## src/rtl/change_dispenser.sv

```systemverilog
// Coin payout engine: takes a change amount, ejects dimes then nickels with a
// cooldown between coins, and tracks per-denomination hopper inventory.
module change_dispenser #(
    parameter int AMT_W       = 8,
    parameter int CNT_W       = 8,
    parameter int NICKEL_INIT = 20,
    parameter int DIME_INIT   = 20,
    parameter int GAP_CYCLES  = 2
) (
    input  logic             clock,
    input  logic             reset,
    input  logic             req_valid,
    input  logic [AMT_W-1:0] req_amount,
    output logic             req_ready,
    input  logic             coin_in_nickel,
    input  logic             coin_in_dime,
    output logic             nickel_out,
    output logic             dime_out,
    output logic             busy,
    output logic             done,
    output logic [AMT_W-1:0] short_amount,
    output logic [CNT_W-1:0] nickel_count,
    output logic [CNT_W-1:0] dime_count
);

    typedef enum logic [2:0] {IDLE, SELECT, EJECT, GAP, DONE} state_t;

    localparam int GW = (GAP_CYCLES > 1) ? $clog2(GAP_CYCLES) : 1;
    localparam logic [GW-1:0]    GAP_LOAD = GW'(GAP_CYCLES > 0 ? GAP_CYCLES - 1 : 0);
    localparam logic [AMT_W-1:0] TEN      = AMT_W'(10);
    localparam logic [AMT_W-1:0] FIVE     = AMT_W'(5);
    localparam logic [CNT_W-1:0] CNT_MAX  = '1;

    state_t           state_q, state_d;
    logic [AMT_W-1:0] rem_q, rem_d;
    logic [GW-1:0]    gap_q, gap_d;
    logic [AMT_W-1:0] short_q, short_d;
    logic [CNT_W-1:0] nick_q, nick_d, dime_q, dime_d;
    logic             nout_q, dout_q, done_q, ready_q, busy_q;
    logic             nej, dej, done_d;

    // Saturating add, plain decrement; a same-type add and eject cancel out.
    function automatic logic [CNT_W-1:0] inv_next(input logic [CNT_W-1:0] cnt,
                                                  input logic inc, input logic dec);
        if (inc && !dec)      return (cnt == CNT_MAX) ? cnt : cnt + 1'b1;
        else if (dec && !inc) return cnt - 1'b1;
        else                  return cnt;
    endfunction

    always_comb begin
        state_d = state_q;
        rem_d   = rem_q;
        gap_d   = gap_q;
        short_d = short_q;
        nej     = 1'b0;
        dej     = 1'b0;
        done_d  = 1'b0;
        case (state_q)
            IDLE: if (req_valid) begin
                rem_d   = req_amount;
                state_d = SELECT;
            end
            SELECT: begin
                if (rem_q >= TEN && dime_q != '0) begin
                    dej     = 1'b1;
                    rem_d   = rem_q - TEN;
                    state_d = EJECT;
                end else if (rem_q >= FIVE && nick_q != '0) begin
                    nej     = 1'b1;
                    rem_d   = rem_q - FIVE;
                    state_d = EJECT;
                end else begin
                    done_d  = 1'b1;
                    short_d = rem_q;
                    state_d = DONE;
                end
            end
            EJECT: begin
                if (GAP_CYCLES == 0) state_d = SELECT;
                else begin
                    state_d = GAP;
                    gap_d   = GAP_LOAD;
                end
            end
            GAP: begin
                if (gap_q == '0) state_d = SELECT;
                else             gap_d   = gap_q - 1'b1;
            end
            DONE:    state_d = IDLE;
            default: state_d = IDLE;
        endcase
        nick_d = inv_next(nick_q, coin_in_nickel, nej);
        dime_d = inv_next(dime_q, coin_in_dime, dej);
    end

    always_ff @(posedge clock or posedge reset) begin
        if (reset) begin
            state_q <= IDLE;
            rem_q   <= '0;
            gap_q   <= '0;
            short_q <= '0;
            nick_q  <= CNT_W'(NICKEL_INIT);
            dime_q  <= CNT_W'(DIME_INIT);
            nout_q  <= 1'b0;
            dout_q  <= 1'b0;
            done_q  <= 1'b0;
            ready_q <= 1'b1;
            busy_q  <= 1'b0;
        end else begin
            state_q <= state_d;
            rem_q   <= rem_d;
            gap_q   <= gap_d;
            short_q <= short_d;
            nick_q  <= nick_d;
            dime_q  <= dime_d;
            nout_q  <= nej;
            dout_q  <= dej;
            done_q  <= done_d;
            ready_q <= (state_d == IDLE);
            busy_q  <= (state_d != IDLE);
        end
    end

    assign req_ready    = ready_q;
    assign busy         = busy_q;
    assign nickel_out   = nout_q;
    assign dime_out     = dout_q;
    assign done         = done_q;
    assign short_amount = short_q;
    assign nickel_count = nick_q;
    assign dime_count   = dime_q;

endmodule

```

## config.mk

```make
export PLATFORM = asap7
export DESIGN_NAME = change_dispenser
export DESIGN_NICKNAME = d
export VERILOG_FILES = /design/src/rtl/change_dispenser.sv
export SDC_FILE = /design/constraint.sdc
export NUM_CORES = 1
export LEC_CHECK = 0
export ABC_AREA = 1
export BUFFER_PORTS_ARGS = -buffer_cell BUFx4_ASAP7_75t_R
export CAP_MARGIN = 25
export CELL_PAD_IN_SITES_DETAIL_PLACEMENT = 1
export CELL_PAD_IN_SITES_GLOBAL_PLACEMENT = 1
export CORE_ASPECT_RATIO = 1.2
export CORE_MARGIN = 1
export CORE_UTILIZATION = 50
export CORNER = BC
export DETAILED_ROUTE_END_ITERATION = 8
export PLACE_DENSITY = 0.86
export SLEW_MARGIN = 20
export SYNTH_ARGS = -nofsm -noshare
export SYNTH_HDL_FRONTEND = slang
export SYNTH_SLANG_ARGS = --single-unit
```

## constraint.sdc

```tcl
# times in ps, capacitances in fF
create_clock -name clock -period 430 [get_ports clock]
set_input_delay 43 -clock clock [delete_from_list [all_inputs] [get_ports clock]]
set_output_delay 43 -clock clock [all_outputs]
set_load 3 [all_outputs]
```

== After elaboration in Yosys (flattened, before gate mapping) ==
Cells that the tools add are included.
Word-level totals
  bits in latches: 0
  word-level logic and storage cells: 79
  memories: 0
  register bits after elaboration: 41
  RAM bits: 0
  input port bits: 13
  output and inout port bits: 29
  bits in read-only memories: 0
Operators by class
  muxes and demuxes: 25
  div/mod/pow operators: 0
  magnitude comparators: 2
  $add $sub $neg: 7
  multiply operators: 0
  shift operators: 0
  reductions and logical operators: 23
  eq/ne operators: 9
  bitwise operators: 2
Operators with widths (count)
  $mux W8: 9
  $add A8 B1 Y8 const B: 2
  $eq A8 B8 Y1 const B: 2
  $pmux W8 S2: 1
  $reduce_bool A8 Y1: 2
  $sub A8 B1 Y8 const B: 2
  $mux W3: 4
  $pmux W3 S4: 1
  $mux W1: 9
  $ge A8 B3 Y1 const B: 1
  $ge A8 B4 Y1 const B: 1
  $reduce_bool A2 Y1: 4
  $sub A8 B3 Y8 const B: 1
  $sub A8 B4 Y8 const B: 1
  $eq A3 B2 Y1 const B: 2
  $logic_and A1 B1 Y1: 6
  $logic_not A3 Y1: 2
  $ne A2 B2 Y1 const B: 3
  $reduce_and A3 Y1: 2
  $logic_not A1 Y1: 4
  $reduce_and A2 Y1: 2
  $eq A3 B1 Y1 const B: 1
  $ne A3 B3 Y1 const B: 1
  $reduce_bool A3 Y1: 1
  other kinds (3): 4

== Logic depth before layout (Yosys ltp) ==
Gate-level depths: netlist of run 1.
  depth in word-level cells: 9
  depth in mapped cells: 14
  depth with buffers taken out: 13

== Worst setup path after synthesis of run 1 ==
OpenSTA, ideal clock, no wires.
  kind: reg2reg
  from: register rem_q[1]
  to: register dime_q[7] (netlist: dime_count[7])
  required time: 415.1 ps
  arrival time: 280.5 ps
  clock period less this slack: 295.4 ps
  setup time: 14.9 ps
  setup slack: 134.6 ps
  path buffers: 1
  cell stages (with the launch flop): 15
  path through: DFFASRHQNx1 AOI21x1 INVx2 NAND2x2 NAND2x2 OAI21x1 BUFx6f FAx1 INVx1 FAx1 INVx1 NAND3x1 AND3x1 OAI21x1 NAND2x2
On the way
  word-level cells in the longest chain between the ends: 8
  elaborated cells on any way between the ends: 11
  classes of those cells: order compare (1); eq/ne (1); mux (3); reduce/logical (6)
Ends and longest elaborated chain
  start, declared: RTL line 35  | logic [AMT_W-1:0] rem_q, rem_d;
  start signal, assigned: RTL line 111  | rem_q <= rem_d;
  $ge A8 B4 Y1 (*): RTL line 64  | if (rem_q >= TEN && dime_q != '0) begin
  $logic_and A1 B1 Y1 (*): RTL line 64
  $mux W1 (*): RTL line 64
  $mux W1 (*): RTL line 58  | case (state_q)
  $logic_not A1 Y1: RTL line 45  | if (inc && !dec) return (cnt == CNT_MAX) ? cnt : cnt + 1'b1;
  $logic_and A1 B1 Y1: RTL line 45
  $ne A2 B2 Y1 (no line) or $reduce_bool A2 Y1 (tied branches)
  $reduce_and A2 Y1 (no line)
  end signal, assigned: RTL line 103  | dime_q <= CNT_W'(DIME_INIT);
  end signal, assigned: RTL line 115  | dime_q <= dime_d;
  end, declared: RTL line 38  | logic [CNT_W-1:0] nick_q, nick_d, dime_q, dime_d;
Every way passes the cells marked *; elsewhere a longest branch is shown, timed or not.
A chain may end at the register's enable or synchronous reset.

== Worst setup path in the final report of run 1 ==
Ends and elaborated chain as after synthesis.

==> metrics.cfg, run 1 <==
[synthesis]
syn_avg_cell_area_um2 = 0.131
synth_most_common_cell = INVx1
syn_area_um2 = 40.8
yosys.area.top_type_share = 0.372
ys_types = 33
yosysSeqAreaShare = 0.372
ys_ff_latch = 40
synth_flop_cell = DFFASRHQNx1
synthTopCellsByCount = INVx1, DFFASRHQNx1, NOR2x1
yosys.area.top_type = DFFASRHQNx1
yosys_warnings = 1
synth_area_leaders = DFFASRHQNx1, NOR2x1, XOR2x2, AO21x1, NAND2x1
syn_inst = 312
synthArstFlopShare = 1.00

[finish]
final_layout_size_suffix_gt1_frac = 0.263
fin_util = 0.613
final_nets = 410
fin_area_um2 = 48.9
area_growth_pct = 20.0
n_antenna_cell = 0

[pwr]
intPower_uw = 601
share_comb_of_total_power = 0.668
total_power_mw = 1.11
leakagePower_nw = 25.1
vdd_drop_max_mv = 3.90
seq_power_share = 0.262
switching_share = 0.460
power_density_nw_per_um2 = 22800
switching_power_uw = 513
p_clk_frac = 0.070

[clock_tree]
cts_made_buffers = 5
ctsHoldBuffers = 0
cts.sinks = 40
clk_latency_ps = 40
cts.reportedPaths.clkPinSlew_ps = 28
htree_levels = 2
ctsRootBufferMaster = BUFx2
cts_buffer_depth = 2
cts_tree = done
cts_resized = 0
postCtsSetupBuffers = 0

[sta]
finalCritPeriodShare = 0.784
whs_ps = 21.3
slew_violations = 0
fin_crit_ps = 337
finalSetupViolations = 0
hold_violations = 0
rsz0062_at_grt = no
slew_headroom = 0.388
clock_skew_ps = 4.01
fin_setup_tns_ps = 0
tightest_slew_ps = 196
max_freq_mhz = 2970

[outcome]
status = finished clean

[placed_design]
dp_hpwl_um = 605
place_area_um2 = 48.2
gp_congestion = 0.552
port_buffers = 41

[setup_path]
worstSetupPathType = flop to flop
critPathMaxFanout = 13
cp_num_buf_inv = 3
crit_slowest_cell = DFFASRHQNx1
cp_top_family = simple AND/OR/NAND/NOR gates
required_ps = 460
crit_arrival_ps = 367
critPathMaxStageDelay_ps = 60
end_kind = flop
crit_top_cell = NAND2x2
crit_chain = AOI21x1 -> INVx2 -> NAND2x2 -> NAND2x2 -> OAI21x1 -> FAx1 -> INVx1 -> FAx1 -> INVx1 -> NAND3x1 -> AND3x1 -> OAI21x1 -> NAND2x2
startpoint_type = flop

[floorplan]
io_pins = 42
fp.dieW_um = 10.2
fp.dieH_um = 11.9
fp-row-count = 36
die_area_um2 = 122
core_area_um2 = 79.8
start_util = 0.511

[global_route]
grt_max_degree = 30
grt_pass1_vias = 2865
grt_pass1_wl_um = 1240
grt_usage = 0.0795
overflow = 0

[routing]
wirelength_m2_um = 270
drtIter0Drc = 25
routed_wl_um = 731
vias = 2703
routedWlPerCell_um = 1.57
dr_wl_m3_um = 383
firstDrtPassIters = 3
wl_m4_um = 51
drc = 0
ant_nets = 0
drt-vias-per-instance = 5.79

[job]
maxCapViolations = 0

[hold_path]
hold_path_class = input pin to flop

==> per-stage QoR <==
| stage | cells | worst slack, ps |
|---|---|---|
| finish | 467 | 92.8 |
| global route | 467 | 77.8 |
| CTS | 467 | 93.6 |
| detailed placement | 459 | 96.6 |
| global placement | 458 | 103 |
| floorplan | 351 | 135 |
==> worst min-delay path, cell delays in order <==
cell,delay [ps]
BUFx4,16
NOR2x1,9
OAI21x1,7
==> area by class of cell <==
type	instances	area, um^2
multi-input cells	201	21.9
flip-flops and latches	40	15.2
clock inverters	1	0.0875
tie cells	40	1.75
fillers	636	30.9
clock buffers	7	0.612
repair buffers	43	4.42
inverters	63	2.83
well taps	72	2.10
==> routing by layer <==
| layer | up-vias | track usage | part of all wire |
|---|---|---|---|
| M7 | - | 0 | 0 |
| M6 | 0 | 0 | 0 |
| M5 | 0 | 0.0221 | 0.034 |
| M4 | 27 | 0.0224 | 0.070 |
| M3 | 98 | 0.177 | 0.52 |
| M2 | 1487 | 0.163 | 0.37 |
| M1 | 1091 | - | - |
==> sequential cells by signal (all words and copies together), names as in the netlist <==
| signal | cells |
|---|---|
| nickel_out | 1 |
| dime_out | 1 |
| done | 1 |
| gap_q | 1 |
| req_ready | 1 |
| nickel_count | 8 |
| rem_q | 8 |
| dime_count | 8 |
| state_q | 2 |
| short_amount | 8 |
| busy | 1 |
==> path summary, 6_finish.rpt <==
check / startpoint / to / slack [ps] / depth (start not counted)
setup / recovery: rem_q[1]$_DFFE_PP0P_ / dime_count[7]$_DFFE_PP0P_ / 93 / 13
max in group asynchronous: reset / short_amount[7]$_DFFE_PP0P_ / 297 / 3
hold reg to reg: rem_q[6]$_DFFE_PP0P_ / rem_q[6]$_DFFE_PP0P_ / 46 / 1
setup reg to reg: rem_q[1]$_DFFE_PP0P_ / dime_count[7]$_DFFE_PP0P_ / 93 / 13
min in group asynchronous: reset / dime_count[1]$_DFFE_PP0P_ / 53 / 2
hold / removal: req_amount[4] / rem_q[4]$_DFFE_PP0P_ / 21 / 3
==> placed cells by master (no fill, tap or decap), types with 6 or more instances in the layout <==
cell / n
OA21x2: 8
BUFx2: 6
BUFx4: 41
TIEHIx1: 40
AND2x2: 6
XOR2x2: 19
AO21x1: 32
OAI21x1: 8
DFFASRHQNx1: 40
AOI21x1: 14
NAND2x1: 32
NOR2x1: 36
INVx1: 58
==> cell families after synthesis <==
group	count (synthesis)	synth area share
AND/OR/NAND/NOR	100	0.238
flip-flops	40	0.372
AO/OA/AOI/OAI	75	0.194
adder cells (fa/ha/maj)	3	0.0150
XOR/XNOR	23	0.0908
other	1	0.00107
buffers and inverters	70	0.0887
==> power groups by stage <==
stage / clock (mW) / combinational [mW] / sequential (mW)
global placement: 0 / 0.735 / 0.295
detailed placement: 0 / 0.746 / 0.297
global route: 0.0830 / 0.778 / 0.298
finish: 0.0778 / 0.744 / 0.292
floorplan: 0 / 0.640 / 0.288
CTS: 0.0794 / 0.748 / 0.293
Power figures use the tool's default switching activity.
==> run 2, diff against run 1 <==
Settings changed: CORE_UTILIZATION 50 to 46, PLACE_DENSITY 0.86 to 0.8.
Clock period 430 ps to 345 ps, I/O delays scaled along.
==> metrics.cfg, run 2 (synthesized netlist as in run 1, its figures left out) <==
[setup_path]
end_kind = flop
worstSetupPathType = flop to flop
required_ps = 372  ; -88 ps
reg2reg_from = state_q[1]$_DFF_PP0_
crit_arrival_ps = 324  ; -43 ps
ff2ff_path_depth = 12  ; -1
startpoint_type = flop
crit_path_start = state_q[1]$_DFF_PP0_
critPathMaxFanout = 13  ; unchanged

[floorplan]
start_util = 0.478  ; -0.0327
fp.dieW_um = 10.6  ; +3.4%
fp-row-count = 37  ; +2.8%
die_area_um2 = 130  ; +7.1%
fp.dieH_um = 12.3  ; +3.5%
core_area_um2 = 85.2  ; +6.8%
io_pins = 42  ; unchanged

[clock_tree]
ctsRootBufferMaster = BUFx2
cts.sinks = 40  ; unchanged
ctsHoldBuffers = 0  ; unchanged
cts_made_buffers = 5  ; unchanged
cts_buffer_depth = 2  ; unchanged
clk_latency_ps = 40  ; about the same
htree_levels = 2  ; unchanged
cts_tree = done
cts_resized = 0  ; unchanged
postCtsSetupBuffers = 0  ; unchanged
cts.reportedPaths.clkPinSlew_ps = 28  ; about the same

[finish]
final_nets = 413  ; +0.73%
layout.cells.most_common_list = INVx1, BUFx4, DFFASRHQNx1, TIEHIx1, NOR2x1
n_antenna_cell = 0  ; unchanged
area_growth_pct = 20.3
fin_util = 0.575  ; -0.0377
layout_commonest_cell = INVx1
final_layout_size_suffix_gt1_frac = 0.267  ; +0.00371
nFillCells = 650  ; +2.2%

[pwr]
total_power_mw = 1.38  ; +24%
power_density_nw_per_um2 = 28200  ; +24%
vdd_drop_max_mv = 4.65  ; +19%
leakagePower_nw = 25.2  ; +0.31%

[sta]
rsz0062_at_grt = no
hold_violations = 0  ; unchanged
clock_skew_ps = 4.20  ; +0.190 ps
slew_violations = 0  ; unchanged
fin_crit_ps = 297  ; -40.5 ps
tightest_slew_ps = 106  ; -89.3 ps
slew_headroom = 0.667  ; +0.279
finalCritPeriodShare = 0.860  ; +0.0759
finalSetupViolations = 0  ; unchanged
max_freq_mhz = 3370  ; +14%
fin_setup_tns_ps = 0  ; unchanged
whs_ps = 11.7  ; -9.56 ps

[hold_path]
hold_depth = 3  ; unchanged
hold_path_class = input pin to flop
worstHoldStart = req_amount[4]

[global_route]
grt_pass1_vias = 2841  ; -0.84%
grt_usage = 0.0749  ; -0.00462
overflow = 0  ; unchanged
grt_max_degree = 27  ; -10%
grt_pass1_wl_um = 1280  ; +2.9%

[outcome]
status = finished clean

[placed_design]
gp_congestion = 0.535  ; -3.0%
dp_hpwl_um = 610  ; +0.71%
port_buffers = 41  ; unchanged

[routing]
routed_wl_um = 747  ; +2.2%
routedWlPerCell_um = 1.59  ; +1.3%
ant_nets = 0  ; unchanged
vias = 2757  ; +2.0%
drtIter0Drc = 64  ; +160%
drc = 0  ; unchanged
drt-vias-per-instance = 5.85  ; +1.1%
firstDrtPassIters = 4  ; +1

[job]
maxCapViolations = 0  ; unchanged

==> run 2: cell types whose count changed in the layout (fill, tap and decap cells not counted), sizes merged <==
cell  previous run  this run
BUF             50        51
INV             64        65
==> run 2: per-stage QoR <==
step / area (um^2) / std cells / worst slack [ps]
global placement: 48.5 / 464 / 57.0
global route: 49.0 / 471 / 34.7
detailed placement: 48.5 / 464 / 53.0
finish: 49.0 / 471 / 48.2
CTS: 49.0 / 471 / 48.0
floorplan: 42.5 / 351 / 49.6
==> run 2: layout make-up <==
| type | instances | area (um^2) | share of cell area |
|---|---|---|---|
| clock inverter | 2 | 0.146 | 0.00297 |
| inverter | 63 | 2.83 | 0.0577 |
| sequential | 40 | 15.2 | 0.309 |
| clock buffer | 5 | 0.365 | 0.00743 |
| tap | 74 | 2.16 | 0.0440 |
| tie | 40 | 1.75 | 0.0357 |
| multi-input combinational | 201 | 21.9 | 0.448 |
| timing repair buffer | 46 | 4.68 | 0.0955 |
==> run 2: metal layers <==
metal  global-route usage  part of all wire  wire [um]  up-vias
M1                      -                 -          -     1098
M7                      0                 0          0        -
M2                  0.163              0.39        289     1551
M4                 0.0212             0.059         44       25
M3                  0.161              0.52        391       83
M5                 0.0192             0.028         21        0
M6                      0                 0          0        0
==> run 2: where the power goes <==
| group | total (mW) | switching (mW) | internal [mW] |
|---|---|---|---|
| logic | 0.937 | 0.491 | 0.446 |
| registers | 0.360 | 0.0890 | 0.271 |
| clock network | 0.0836 | 0.0605 | 0.0231 |
==> run 2: worst paths after layout <==
kind                                              to  slack (ps)
setup / recovery           dime_count[7]$_DFFE_PP0P_          48
hold / removal                  rem_q[4]$_DFFE_PP0P_          12
setup reg to reg           dime_count[7]$_DFFE_PP0P_          48
hold reg to reg                 rem_q[6]$_DFFE_PP0P_          45
max in group asynchronous        req_ready$_DFF_PP1_         245
min in group asynchronous  dime_count[3]$_DFFE_PP0P_          18
==> run 2: critical path, cell delays in order, from the launching register on <==
cell and delay [ps]:
DFFASRHQNx1 53, AND3x4 34, INVx2 10, BUFx3 22, OAI21x1 13, FAx1 27, INVx1 14, FAx1 27
INVx1 16, NAND3x1 20, AND3x1 22, OAI21x1 11, NAND2x2 9
==> run 3, diff against run 2 <==
Settings changed: PLACE_DENSITY 0.8 to 0.92.
==> metrics.cfg, run 3 (synthesized netlist as in run 1, its figures left out) <==
[floorplan]
io_pins = 42  ; unchanged
fp-row-count = 37  ; unchanged
start_util = 0.478  ; unchanged
die_area_um2 = 130  ; unchanged
core_area_um2 = 85.2  ; unchanged
fp.dieW_um = 10.6  ; unchanged
fp.dieH_um = 12.3  ; unchanged

[finish]
final_layout_size_suffix_gt1_frac = 0.271  ; +0.00367
final_nets = 414  ; +0.24%
n_antenna_cell = 0  ; unchanged
layout.cells.most_common_list = INVx1, BUFx4, DFFASRHQNx1, TIEHIx1, NOR2x1
layout_commonest_cell = INVx1
area_growth_pct = 21.0
nFillCells = 683  ; +5.1%

[sta]
setup_ws_ps = 45.0  ; -3.22 ps
rsz0062_at_grt = no
slew_violations = 0  ; unchanged
fin_setup_tns_ps = 0  ; unchanged
max_freq_mhz = 3330  ; -1.1%
fin_crit_ps = 300  ; +3.22 ps
tightest_slew_ps = 141  ; +34.7 ps
hold_violations = 0  ; unchanged
finalCritPeriodShare = 0.870  ; +0.00935
slew_headroom = 0.559  ; -0.108
clock_skew_ps = 4.53  ; +0.327 ps
finalSetupViolations = 0  ; unchanged

[global_route]
overflow = 0  ; unchanged
grt_pass1_wl_um = 1320  ; +3.4%
grt_usage = 0.0778  ; +0.00297
use_m4 = 0.0181  ; -0.00312
grt_max_degree = 21  ; -22%
grt_pass1_vias = 2930  ; +3.1%
grtUsagem2 = 0.155  ; -0.00799
grt_use_m3 = 0.179  ; +0.0186
top_usage_layer = M3

[setup_path]
critPathMaxStageDelay_ps = 58  ; +5 ps
critPathMaxFanout = 13  ; unchanged
ff2ff_setup_slack_ps = 45  ; -3 ps
reg2reg_to = nickel_count[7]$_DFFE_PP0P_
ff2ff_path_depth = 13  ; +1
crit_arrival_ps = 327  ; +3 ps
cp_top_family = compound AO/OA/AOI/OAI gates
required_ps = 372  ; about the same
crit_slowest_cell = DFFASRHQNx1
end_kind = flop
crit_chain = NAND2x2 -> NOR2x2 -> NAND2x2 -> AOI21x1 -> AOI21x1 -> BUFx3 -> XOR2x2 -> NAND2x1 -> OAI21x1 -> INVx1 -> AOI21x1 -> OAI21x1 -> NAND2x1
cp_num_buf_inv = 2  ; -2
crit_top_cell = AOI21x1
worstSetupPathType = flop to flop
reg2reg_from = dime_count[2]$_DFFE_PP1P_
startpoint_type = flop

[clock_tree]
ctsHoldBuffers = 0  ; unchanged
cts_buffer_depth = 2  ; unchanged
postCtsSetupBuffers = 0  ; unchanged
htree_levels = 2  ; unchanged
cts.sinks = 40  ; unchanged
cts_made_buffers = 5  ; unchanged
ctsRootBufferMaster = BUFx2
cts_tree = done
clk_latency_ps = 41  ; about the same
cts_resized = 0  ; unchanged
cts.reportedPaths.clkPinSlew_ps = 30  ; +2 ps

[pwr]
vdd_drop_max_mv = 5.23  ; +12%
leakagePower_nw = 25.4  ; +0.97%
power_density_nw_per_um2 = 28700  ; +1.8%
total_power_mw = 1.41  ; +2.4%

[hold_path]
hold_path_class = input pin to flop
whs_endpoint = rem_q[4]$_DFFE_PP0P_
hold_depth = 3  ; unchanged
worstHoldStart = req_amount[4]

[routing]
drt-vias-per-instance = 5.97  ; +2.0%
routedWlPerCell_um = 1.67  ; +5.4%
drc = 0  ; unchanged
drtIter0Drc = 24  ; -63%
wl_m4_um = 52  ; +18%
routed_wl_um = 791  ; +5.9%
firstDrtPassIters = 4  ; unchanged
dr_wl_m3_um = 432  ; +10%
ant_nets = 0  ; unchanged
vias = 2825  ; +2.5%
wirelength_m2_um = 279  ; -3.5%

[outcome]
status = finished clean

[placed_design]
dp_slack_ps = 52.0  ; -0.998 ps
gp_congestion = 0.557  ; +4.0%
port_buffers = 41  ; unchanged
dp_hpwl_um = 641  ; +5.2%

[job]
maxCapViolations = 0  ; unchanged

==> run 3: area by class of cell <==
cell class                 count  area [um^2]  area share
timing repair buffer          47         4.71      0.0955
clock buffer                   6        0.598      0.0121
inverter                      63         2.83      0.0574
multi-input combinational    201         21.9       0.445
sequential                    40         15.2       0.308
tap                           74         2.16      0.0438
tie                           40         1.75      0.0355
clock inverter                 2        0.160     0.00325
==> run 3: through the flow <==
| stage | utilization | instance area (um^2) | std cells | hold WS [ps] |
|---|---|---|---|---|
| 4_1_cts | 0.579 | 49.3 | 473 | 11.0 |
| 3_5_place_dp | 0.570 | 48.6 | 465 | 45.2 |
| 6_report | 0.579 | 49.3 | 473 | 12.2 |
| 3_3_place_gp | 0.570 | 48.6 | 465 | 44.1 |
| 2_1_floorplan | - | 42.5 | 351 | 37.4 |
| 5_1_grt | 0.579 | 49.3 | 473 | 10.6 |
==> run 3: worst max-delay path by stage <==
stage	startpoint	end	cells past startpoint	slack [ps]
floorplan	rem_q[1]$_DFFE_PP0P_	dime_count[7]$_DFFE_PP0P_	14	50
global placement	rem_q[4]$_DFFE_PP0P_	nickel_count[7]$_DFFE_PP0P_	13	59
detailed placement	dime_count[2]$_DFFE_PP1P_	nickel_count[7]$_DFFE_PP0P_	13	52
CTS	dime_count[2]$_DFFE_PP1P_	nickel_count[7]$_DFFE_PP0P_	13	46
global route	dime_count[2]$_DFFE_PP1P_	nickel_count[7]$_DFFE_PP0P_	13	34
finish	dime_count[2]$_DFFE_PP1P_	nickel_count[7]$_DFFE_PP0P_	13	45
==> run 3: metal layers <==
metal / part of all wire / up-vias
M1: - / 1100
M7: 0 / -
M4: 0.066 / 25
M5: 0.033 / 0
M3: 0.55 / 131
M2: 0.35 / 1569
M6: 0 / 0
==> run 3: where the power goes <==
group | switching, mW | internal (mW) | total, mW
combinational | 0.499 | 0.446 | 0.945
clock | 0.0635 | 0.0431 | 0.107
sequential | 0.0908 | 0.271 | 0.362
==> run 3: worst register-to-register path: stages (launching register included) <==
cell         delay, ps
DFFASRHQNx1         58
NAND2x2             21
NOR2x2              14
NAND2x2             16
AOI21x1             16
AOI21x1             44
BUFx3               30
XOR2x2              26
NAND2x1             10
OAI21x1             14
INVx1                9
AOI21x1             11
OAI21x1              8
NAND2x1             10
